===== src/rtl/lifo_stack.sv =====
// rtl/lifo_stack.sv - depth-parameterised LIFO stack with valid/ready push and pop handshakes
module lifo_stack #(
  parameter int SIZEDATA   = 32,
  parameter int DEPTHSTACK = 8,
  parameter int AFULLTHR   = DEPTHSTACK - 1
) (
  input  logic                                 clk_i,
  input  logic                                 rstn_i,
  input  logic                                 flush_i,
  input  logic                                 valid_i,
  input  logic [SIZEDATA-1:0]                  data_i,
  output logic                                 ready_o,
  output logic                                 valid_o,
  output logic [SIZEDATA-1:0]                  data_o,
  input  logic                                 ready_i,
  output logic [$clog2(DEPTHSTACK+1)-1:0]      count_o,
  output logic                                 almost_full_o
);

  localparam int CNTW = $clog2(DEPTHSTACK + 1);
  localparam int AW   = $clog2(DEPTHSTACK);

  logic [SIZEDATA-1:0] mem [DEPTHSTACK];
  logic [CNTW-1:0]     cnt;
  logic [AW-1:0]       top_idx;
  logic [AW-1:0]       nxt_idx;
  logic                push;
  logic                pop;

  // Handshake outputs depend only on occupancy, never on the requesting inputs
  always_comb begin
    top_idx       = AW'(cnt - CNTW'(1));
    nxt_idx       = AW'(cnt);
    valid_o       = (cnt != '0);
    ready_o       = (cnt != CNTW'(DEPTHSTACK));
    almost_full_o = (cnt >= CNTW'(AFULLTHR));
    data_o        = valid_o ? mem[top_idx] : '0;
    push          = valid_i && ready_o;
    pop           = valid_o && ready_i;
    count_o       = cnt;
  end

  // Occupancy: flush wins, a simultaneous push and pop leaves the depth unchanged
  always_ff @(posedge clk_i or negedge rstn_i) begin
    if (!rstn_i) begin
      cnt <= '0;
    end else if (flush_i) begin
      cnt <= '0;
    end else if (push && !pop) begin
      cnt <= cnt + CNTW'(1);
    end else if (pop && !push) begin
      cnt <= cnt - CNTW'(1);
    end
  end

  // Storage: a push-with-pop overwrites the departing top, a plain push writes above it
  always_ff @(posedge clk_i) begin
    if (!flush_i && push) begin
      if (pop) begin
        mem[top_idx] <= data_i;
      end else begin
        mem[nxt_idx] <= data_i;
      end
    end
  end

endmodule


===== config.mk =====
export PLATFORM = asap7
export DESIGN_NAME = lifo_stack
export DESIGN_NICKNAME = d
export VERILOG_FILES = /design/src/rtl/lifo_stack.sv
export SDC_FILE = /design/constraint.sdc
export NUM_CORES = 1
export LEC_CHECK = 0
export BUFFER_PORTS_ARGS = -buffer_cell BUFx4_ASAP7_75t_R
export CORE_MARGIN = 1.2
export CORE_UTILIZATION = 55
export CORNER = WC
export DETAILED_ROUTE_END_ITERATION = 16
export GPL_ROUTABILITY_DRIVEN = 1
export PLACE_DENSITY = 0.78
export SLEW_MARGIN = 20
export SYNTH_ARGS = -nofsm -noshare
export SYNTH_HDL_FRONTEND = slang
export SYNTH_SLANG_ARGS = --single-unit

===== constraint.sdc =====
# times in ps, capacitances in fF
create_clock -name clk_i -period 360 [get_ports clk_i]
set_input_delay 54 -clock clk_i [delete_from_list [all_inputs] [get_ports clk_i]]
set_output_delay 54 -clock clk_i [all_outputs]
set_load 3 [all_outputs]

==> flow_summary.json, run 1 <==
{
  "tightestPinTransition_ps": 116.5,
  "wl_um": 4561,
  "nFillCells": 1229,
  "grt_pass1_wl_um": 6537,
  "power_density_mw_per_mm2": 17150,
  "cp_data_required_time_ps": 306,
  "end_kind": "primary output",
  "clock-root-buffer": "BUFx4",
  "syn_area_per_cell_um2": 0.1425,
  "wl_per_cell_um": 2.754,
  "fmax_mhz": 1674,
  "place_area_um2": 189.4,
  "numPortBuffers": 75,
  "cp_max_fo": 7,
  "hold_viol_final": 0,
  "leakage_nw": 3387,
  "crit_arrival_ps": 543,
  "drc": 0,
  "postRouteAntennaNets": 0,
  "die_x_um": 20.03,
  "slowest_delay_ps": 99,
  "violations": "negative setup slack",
  "synth_area_um2": 170.9,
  "synth_top_cell_area_share_pct": 43.69,
  "via_per_inst": 7.961,
  "clkLatencyLatePin_ps": 137,
  "die-height_um": 20.03,
  "antenna_cells": 0,
  "first_global_vias": 11840,
  "synth_warnings": 1,
  "grt_setup_unrepaired": "true",
  "clock-sinks": 260,
  "final_common_cell": "DFFHQNx1",
  "gp_congestion": 0.5504,
  "grt-ovfl-total": 0,
  "yosysTopAreaCell": "DFFHQNx1",
  "period_minus_slack_ps": 597.3,
  "nets": 1544,
  "dp_hpwl_um": 2376,
  "synth.area.top_cells": "DFFHQNx1 (44%), OA21x2 (13%), NAND2x1 (10%)",
  "drv_slew": 0,
  "path_class": "register to primary output",
  "max-vdd-ir-drop_uv": 5644,
  "max_cap_viol_count": 0,
  "vias": 13180,
  "design.core.area_um2": 303.3,
  "slew_headroom_pct": 63.59,
  "fin_crit_sh_pct": 165.9,
  "drt_first_pass_iters": 4,
  "start_util_pct": 56.34,
  "netlist_instances": 1199,
  "syn2layout_area_growth_pct": 32.08,
  "fin_ws_ps": -237.3,
  "ys_seq_area_share_pct": 44.58,
  "clockBufferDepth": 3,
  "min-delay-path-class": "primary input to register",
  "grt_start_max_net_pins": 24,
  "ys_types": 35,
  "track_usage_pct": 12.70,
  "layout_common_cells": "DFFHQNx1 (256), OA21x2 (211), BUFx2 (145)",
  "ff2ff_path_depth": 13,
  "drtIter0Drc": 327,
  "ios": 76,
  "drive_above_1_share_pct": 57.33,
  "skew_ps": 10.21,
  "path_cells": "BUFx6f -> BUFx12f -> BUFx12f -> OR2x6 -> OA222x2 -> AO21x1 -> AOI21x1 -> BUFx6f",
  "holdPathStages": 3,
  "die_area_um2": 401.0,
  "status": "finished, violations left",
  "rows": 64,
  "clkTransAtPathRegs_ps": 24,
  "cts_tree": "done",
  "cts_buffers": 34,
  "setup_viol": 299,
  "final_core_util_pct": 74.41,
  "start_kind": "register",
  "synth_seq_cells": 260,
  "htreeDepth": 2,
  "cp_slowest_cell": "DFFASRHQNx1",
  "total_power_mw": 3.870,
  "final_cell_area_um2": 225.7
}
-- critical path: cells and delay by family (launching register included) --
| kind | cells | cell delay (ps) |
|---|---|---|
| buffers and inverters | 4 | 141 |
| DFF | 1 | 99 |
| AOI/OAI and AO/OA | 3 | 110 |
| and+or+nand+nor | 1 | 49 |
-- sequential cells by signal, indices dropped and copies added, names as in the netlist --
register / cells
count_o: 4
mem: 256
-- stage by stage --
stage               setup WS [ps]  instances  setup TNS [ps]  hold WS [ps]
finish                     -237.3       1656          -48596         4.640
global route               -245.1       1656          -49393         1.891
CTS                        -215.7       1623          -34884        0.1099
detailed placement         -120.2       1423          -25484         56.39
global placement           -113.5       1423          -24550         56.40
floorplan                  -36.19       1202           -5025         25.75
-- final timing paths --
kind                            slack [ps]        from    endpoint
max in group asynchronous              330      rstn_i  count_o[1]
worst max register to register        -217  count_o[0]   mem[2][6]
worst min register to register          96  mem[5][17]  mem[5][17]
worst min-delay path                     5   data_i[5]   mem[4][5]
worst max-delay path                  -237  count_o[0]  data_o[31]
min in group asynchronous                7      rstn_i  count_o[0]
-- power breakdown --
group	leakage [nW]	internal (mW)	switching [mW]
clock	139	0.307	0.241
sequential	852	1.20	0.239
combinational	2400	1.13	0.748
-- area by class of cell --
cell class              count  area [um^2]  area share [%]
multi-input cells         829        90.60           40.15
flip-flops and latches    260        76.17           33.75
inverters                   8       0.5540          0.2455
clock buffers              56        7.771           3.444
well taps                 128        3.732           1.654
repair buffers            370        46.60           20.65
tie cells                   4       0.1750         0.07753
clock inverters             1      0.07290         0.03230
-- cells by family after synthesis --
kind of cell / count (synthesis) / synth area share (%)
compound gates: 464 / 29.47
xor+xnor: 2 / 0.1963
buf+inv: 112 / 6.997
flops: 260 / 44.58
other cells: 1 / 0.02560
simple gates: 360 / 18.73
-- metal layers --
layer	track usage (%)	routed length [um]
M4	2.820	614
M2	29.61	1533
M5	2.426	110
M7	0	14
M6	0	5
M3	26.56	2283
-- what timing repair did --
| action | 4_1_cts | 5_1_grt |
|---|---|---|
| hold endpoints to repair | 264 | 58 |
| pin swaps | 25 | 18 |
| endpoints found under the setup margin | 299 | 299 |
| setup buffers | 31 | 15 |
| hold buffers | 78 | 14 |
| gates cloned | 34 | 6 |
| resized for setup | 262 | 89 |
-- Yosys cell counts (all sizes together) --
| master | n |
|---|---|
| XOR2 | 1 |
| TIEHI | 1 |
| OR3 | 30 |
| OAI22 | 6 |
| NAND3 | 1 |
| BUF | 104 |
| XNOR2 | 1 |
| AND2 | 48 |
| AND4 | 3 |
| AO21 | 149 |
| OA211 | 4 |
| AO22 | 1 |
| AOI21 | 5 |
| NAND2 | 201 |
| NOR2 | 66 |
| OR2 | 1 |
| OA21 | 211 |
| INV | 8 |
| DFFHQN | 256 |
| OR4 | 1 |
| DFFASRHQN | 4 |
| AOI211 | 9 |
| AO221 | 1 |
| AO222 | 22 |
| AND3 | 9 |
| OAI21 | 28 |
| OA222 | 28 |
Note: power is estimated with default switching activity, not from simulation.
==> run 2: changes to the inputs <==
- ABC_AREA: not set -> 1
- CORE_UTILIZATION: 55 -> 57
- PLACE_DENSITY: 0.78 -> 0.8
==> run 2 against run 1 <==
  * The run still ends with negative setup slack unresolved
  * Synthesized cell count grew 50%
  * Worst setup slack worse by 56 ps
  * Largest power group unchanged
  * Maximum frequency is 8.6% lower
  * Die area grew 31%
==> flow_summary.json, run 2 <==
{
  "antenna_cells": 0,
  "die-height_um": 22.96,
  "syn_area_per_cell_um2": 0.1339,
  "cts_tree": "done",
  "ys_seq_area_share_pct": 31.61,
  "postRouteAntennaNets": 0,
  "path_class": "register to primary output",
  "grtUsagem4_pct": 3.368,
  "syn2layout_area_growth_pct": 34.55,
  "hold_viol_final": 0,
  "clkLatencyLatePin_ps": 146,
  "final_core_util_pct": 78.22,
  "synth_top_cell_area_share_pct": 30.98,
  "cp_max_fo": 9,
  "die_x_um": 22.96,
  "grt_pass1_wl_um": 9271,
  "numPortBuffers": 75,
  "synth.area.top_cells": "DFFHQNx1 (31%), NAND3x1 (17%), OAI21x1 (13%)",
  "gp_congestion": 0.5667,
  "track_usage_pct": 13.91,
  "clkTransAtPathRegs_ps": 23,
  "multi_input_area_um2": 149.5,
  "cp_data_required_time_ps": 306,
  "clockBufferDepth": 3,
  "drv_slew": 0,
  "use_m3_pct": 29.61,
  "setup_viol": 299,
  "synth_seq_cells": 260,
  "synthFlopType": "DFFHQNx1",
  "final_common_cell": "NAND2x1",
  "wl_m4_um": 1297,
  "wl_per_cell_um": 3.617,
  "m2_usage_pct": 30.16,
  "start_kind": "register",
  "clock-sinks": 260,
  "design.core.area_um2": 414.4,
  "yosysTopAreaCell": "DFFHQNx1",
  "drc": 0,
  "place_ws_ps": -166.4,
  "dp_cells": 1978,
  "end_kind": "primary output",
  "htreeDepth": 2,
  "grt_setup_unrepaired": "true",
  "first_global_vias": 16340,
  "crit_arrival_ps": 599,
  "via_per_inst": 8.652,
  "drtIter0Drc": 355,
  "max-vdd-ir-drop_uv": 10220,
  "rows": 75,
  "largest-register": "mem",
  "start_util_pct": 58.14,
  "dp_hpwl_um": 3523,
  "drt-m2-wl_um": 2183,
  "grt-busiest-layer": "M2",
  "skew_ps": 9.146,
  "largest_reg_flops": 256,
  "synthArstFlopShare_pct": 1.538,
  "synth_area_um2": 240.9,
  "vias": 19720,
  "whs_ps": 8.950,
  "synth_warnings": 1,
  "synthMostInstantiatedCell": "NAND2x1",
  "fin_cells": 2279,
  "fin_crit_sh_pct": 181.5,
  "regArea_um2": 76.17,
  "slew_headroom_pct": 54.14,
  "die_area_um2": 527.1,
  "max_cap_viol_count": 0,
  "wl_um": 8244,
  "nets": 2145,
  "fmax_mhz": 1530,
  "layout_common_cells": "NAND2x1 (275), OAI21x1 (263), INVx1 (261)",
  "grt-ovfl-total": 0,
  "violations": "negative setup slack",
  "cts_buffers": 35,
  "netlist_instances": 1800,
  "tightestPinTransition_ps": 146.7,
  "fin_ws_ps": -293.4,
  "nFillCells": 1205,
  "wl_m3_um": 4207,
  "power_density_mw_per_mm2": 20310,
  "leakage_nw": 4045,
  "min-delay-path-class": "primary input to register",
  "synth_common_cells": "NAND2x1 (281), INVx1 (268), OAI21x1 (263)",
  "drt_first_pass_iters": 4,
  "ios": 76,
  "status": "finished, violations left",
  "period_minus_slack_ps": 653.4,
  "ys_types": 34,
  "drive_above_1_share_pct": 35.42,
  "grt_start_max_net_pins": 32,
  "clock-root-buffer": "BUFx4"
}
run 2: cell types whose count changed after synthesis, moves of 44 or more:
cell	before	now
AND2x2	47	0
OA21x2	211	34
NAND2x1	199	281
NOR2x1	65	20
AO21x1	149	29
OAI21x1	28	263
AO22x1	1	56
AOI22x1	0	44
INVx1	3	268
NAND3x1	0	262
run 2: layout make-up:
| type | instances | share of cell area (%) |
|---|---|---|
| clock buffer | 57 | 2.604 |
| clock inverter | 1 | 0.02249 |
| inverter | 272 | 3.908 |
| multi-input combinational | 1076 | 46.13 |
| sequential | 260 | 23.50 |
| tap | 150 | 1.349 |
| tie | 4 | 0.05397 |
| timing repair buffer | 455 | 22.25 |
| timing repair inverter | 4 | 0.1934 |
run 2: worst paths after layout:
check	cells after the start	to	from	slack, ps
min reg2reg	3	mem[7][5]	mem[7][5]	88
min in group asynchronous	6	count_o[2]	rstn_i	23
max reg2reg	15	mem[1][4]	count_o[0]	-247
max in group asynchronous	6	count_o[3]	rstn_i	313
min	4	mem[2][9]	data_i[9]	9
max	10	data_o[16]	count_o[0]	-293
run 2: power by group:
group,switching (mW),total [mW],internal [mW]
combinational,2.56,4.58,2.02
sequential,0.140,1.41,1.27
clock,0.265,0.603,0.338
run 2: cell families after synthesis:
logic type / after synthesis / synth area share, %
flops: 260 / 31.61
simple gates: 575 / 29.11
compound gates: 500 / 25.16
buf+inv: 463 / 14.03
other cells: 1 / 0.01815
xor+xnor: 1 / 0.06657
run 2: metal layers:
| metal | part of all wire [%] | up-vias |
|---|---|---|
| M7 | 0.012 | - |
| M6 | 0.15 | 4 |
| M5 | 6.6 | 14 |
| M4 | 16 | 436 |
| M3 | 51 | 2181 |
| M2 | 26 | 10690 |
| M1 | - | 6397 |
run 2: metrics by stage:
step           total power [mW]  TNS [ps]  instance area [um^2]
6_report                  6.585    -69057                 324.2
5_1_grt                   6.694    -71736                 324.2
4_1_cts                   5.505    -57092                 282.2
3_5_place_dp              4.406    -44939                 248.4
3_3_place_gp              4.372    -42974                 248.4
2_1_floorplan             4.108    -33468                 245.4
run 2: timing repair:
item,in CTS,in global routing
gates resized for setup,329,402
setup buffers,42,72
pin swaps,26,236
cloned,32,54
endpoints found under the setup margin,299,299
endpoints found under the hold margin,261,16
hold buffers,53,6
run 2: worst max-delay path, cell delays in order, from the launching register on:
cell and delay (ps):
DFFASRHQNx1 96, BUFx6f 45, AND2x4 36, BUFx6f 27
NOR2x2 27, INVx5 34, BUFx12f 38, OA211x2 54
NOR2x1 20, OA21x2 39, BUFx6f 28
==> run 3: changes to the inputs <==
- CORE_MARGIN: 1.2 -> 1
- REMOVE_ABC_BUFFERS: not set -> 1
==> run 3 against run 2 <==
  * Critical endpoint is now data_o[2]
  * Flip-flop and latch count did not move
  * Critical path depth is 1 lower
  * Count of clock-buffer cells in the layout shrank 1
  * Register-to-register slack got worse by 13 ps
  * Worst setup slack better by 4.2 ps
  * Largest cell class unchanged
  * Clock power shrank 9.3%
  * Maximum frequency increased by 0.64%
  * The run still ends with negative setup slack unresolved
==> flow_summary.json, run 3 (synthesis gave the netlist of run 2 again) <==
{
  "final_common_cell": "NAND2x1",
  "hold_viol_final": 0,
  "grt_pass1_wl_um": 9077,
  "rows": 75,
  "cp_slowest_cell": "DFFASRHQNx1",
  "status": "finished, violations left",
  "start_kind": "register",
  "setup_tns_ps": -72180,
  "die-height_um": 22.56,
  "wl_per_cell_um": 3.099,
  "drive_above_1_share_pct": 28.87,
  "clkLatencyLatePin_ps": 143,
  "antenna_cells": 0,
  "track_usage_pct": 14.12,
  "period_minus_slack_ps": 649.2,
  "vias": 18500,
  "layout_common_cells": "NAND2x1 (276), OAI21x1 (263), INVx1 (261)",
  "r2r_setup_slack_ps": -260,
  "setup_viol": 299,
  "fin_cells": 2228,
  "die_x_um": 22.56,
  "clock-sinks": 260,
  "htreeDepth": 2,
  "via_per_inst": 8.304,
  "die_area_um2": 508.9,
  "start_util_pct": 57.98,
  "fin_ws_ps": -289.2,
  "end_kind": "primary output",
  "clkTransAtPathRegs_ps": 24,
  "final_cell_area_um2": 298.2,
  "max-vdd-ir-drop_uv": 9094,
  "slew_headroom_pct": 65.61,
  "path_class": "register to primary output",
  "place_area_um2": 249.2,
  "ff2ff_path_depth": 14,
  "place_ws_ps": -166.5,
  "reg2reg_to": "mem[4][28]",
  "tightestPinTransition_ps": 110.0,
  "cts_buffers": 34,
  "drt_first_pass_iters": 6,
  "first_global_vias": 16130,
  "postRouteAntennaNets": 0,
  "nets": 2093,
  "grt-ovfl-total": 0,
  "slowest_delay_ps": 109,
  "power_density_mw_per_mm2": 20190,
  "cts_tree": "done",
  "fmax_mhz": 1540,
  "clockBufferDepth": 3,
  "dp_hpwl_um": 3489,
  "fin_crit_sh_pct": 180.3,
  "total_power_mw": 6.021,
  "clock-root-buffer": "BUFx4",
  "wl_um": 6905,
  "syn2layout_area_growth_pct": 23.76,
  "largest_reg_flops": 256,
  "min-delay-path-class": "primary input to asynchronous set/reset pin",
  "grt_setup_unrepaired": "true",
  "violations": "negative setup slack",
  "design.core.area_um2": 415.5,
  "drv_slew": 0,
  "nFillCells": 1468,
  "leakage_nw": 3641,
  "largest-register": "mem",
  "drc": 0,
  "crit_arrival_ps": 595,
  "cp_max_fo": 7,
  "grt_start_max_net_pins": 26,
  "cp_data_required_time_ps": 306,
  "crit-reg2reg-launch": "count_o[1]",
  "max_cap_viol_count": 0,
  "path_cells": "BUFx3 -> NAND2x2 -> AND2x4 -> NOR2x2 -> BUFx6f -> BUFx12f -> OA211x2 -> AOI211x1 -> BUFx5",
  "skew_ps": 12.42,
  "numPortBuffers": 75,
  "gp_congestion": 0.6005,
  "dp_cells": 1994,
  "drtIter0Drc": 284,
  "ios": 76
}
## run 3: changes by cell type in the layout (fill, tap and decap cells not counted), sizes merged
cell / change
BUF: -49
CKINVDC: -1
INV: -1
## run 3: per-stage QoR
step	hold WS [ps]	util, %
4_1_cts	2.138	67.53
3_5_place_dp	56.33	59.96
6_report	2.801	71.76
2_1_floorplan	25.75	-
3_3_place_gp	56.40	59.96
5_1_grt	-0.6694	71.76
## run 3: layout make-up
cell class | instances | area [um^2] | share of cell area, %
multi-input cells | 1076 | 136.2 | 45.68
flip-flops and latches | 260 | 76.17 | 25.54
repair buffers | 407 | 60.94 | 20.44
inverters | 272 | 12.55 | 4.210
clock buffers | 56 | 7.509 | 2.518
well taps | 150 | 4.374 | 1.467
tie cells | 4 | 0.1750 | 0.05868
clock inverters | 2 | 0.1458 | 0.04890
repair inverters | 1 | 0.1021 | 0.03423
## run 3: repair_timing
item	CTS	global route
pin swaps	32	88
hold buffers	36	3
setup buffers	47	41
endpoints found under the setup margin	299	299
endpoints found under the hold margin	260	7
resized for setup	303	192
gates cloned	32	22
## run 3: metal layers
layer	up-vias	GRT usage [%]	part of all wire (%)	wire length (um)
M7	-	0	0	0
M6	0	0	0	0
M5	2	2.996	4.3	300
M4	262	3.452	15	1063
M3	1817	30.45	51	3547
M2	10050	31.36	29	1994
M1	6373	-	-	-
## run 3: worst max-delay path by stage
stage | startpoint | to | depth (start not counted)
floorplan | count_o[0] | mem[0][0] | 8
global placement | count_o[1] | data_o[25] | 8
detailed placement | count_o[0] | mem[0][2] | 10
CTS | count_o[1] | data_o[2] | 9
global route | count_o[1] | data_o[24] | 9
finish | count_o[1] | data_o[2] | 9
## run 3: worst max-delay path, delay by kind of cell (launching register included)
family          cells  cell delay, ps
compound gates      2              89
flops               1             109
simple gates        3              77
buf+inv             4             171
## run 3: where the power goes
| group | internal [mW] | leakage, nW | switching, mW |
|---|---|---|---|
| combinational | 1.80 | 2740 | 2.27 |
| clock | 0.294 | 134 | 0.253 |
| sequential | 1.27 | 766 | 0.133 |
| total | 3.36 | 3640 | 2.65 |
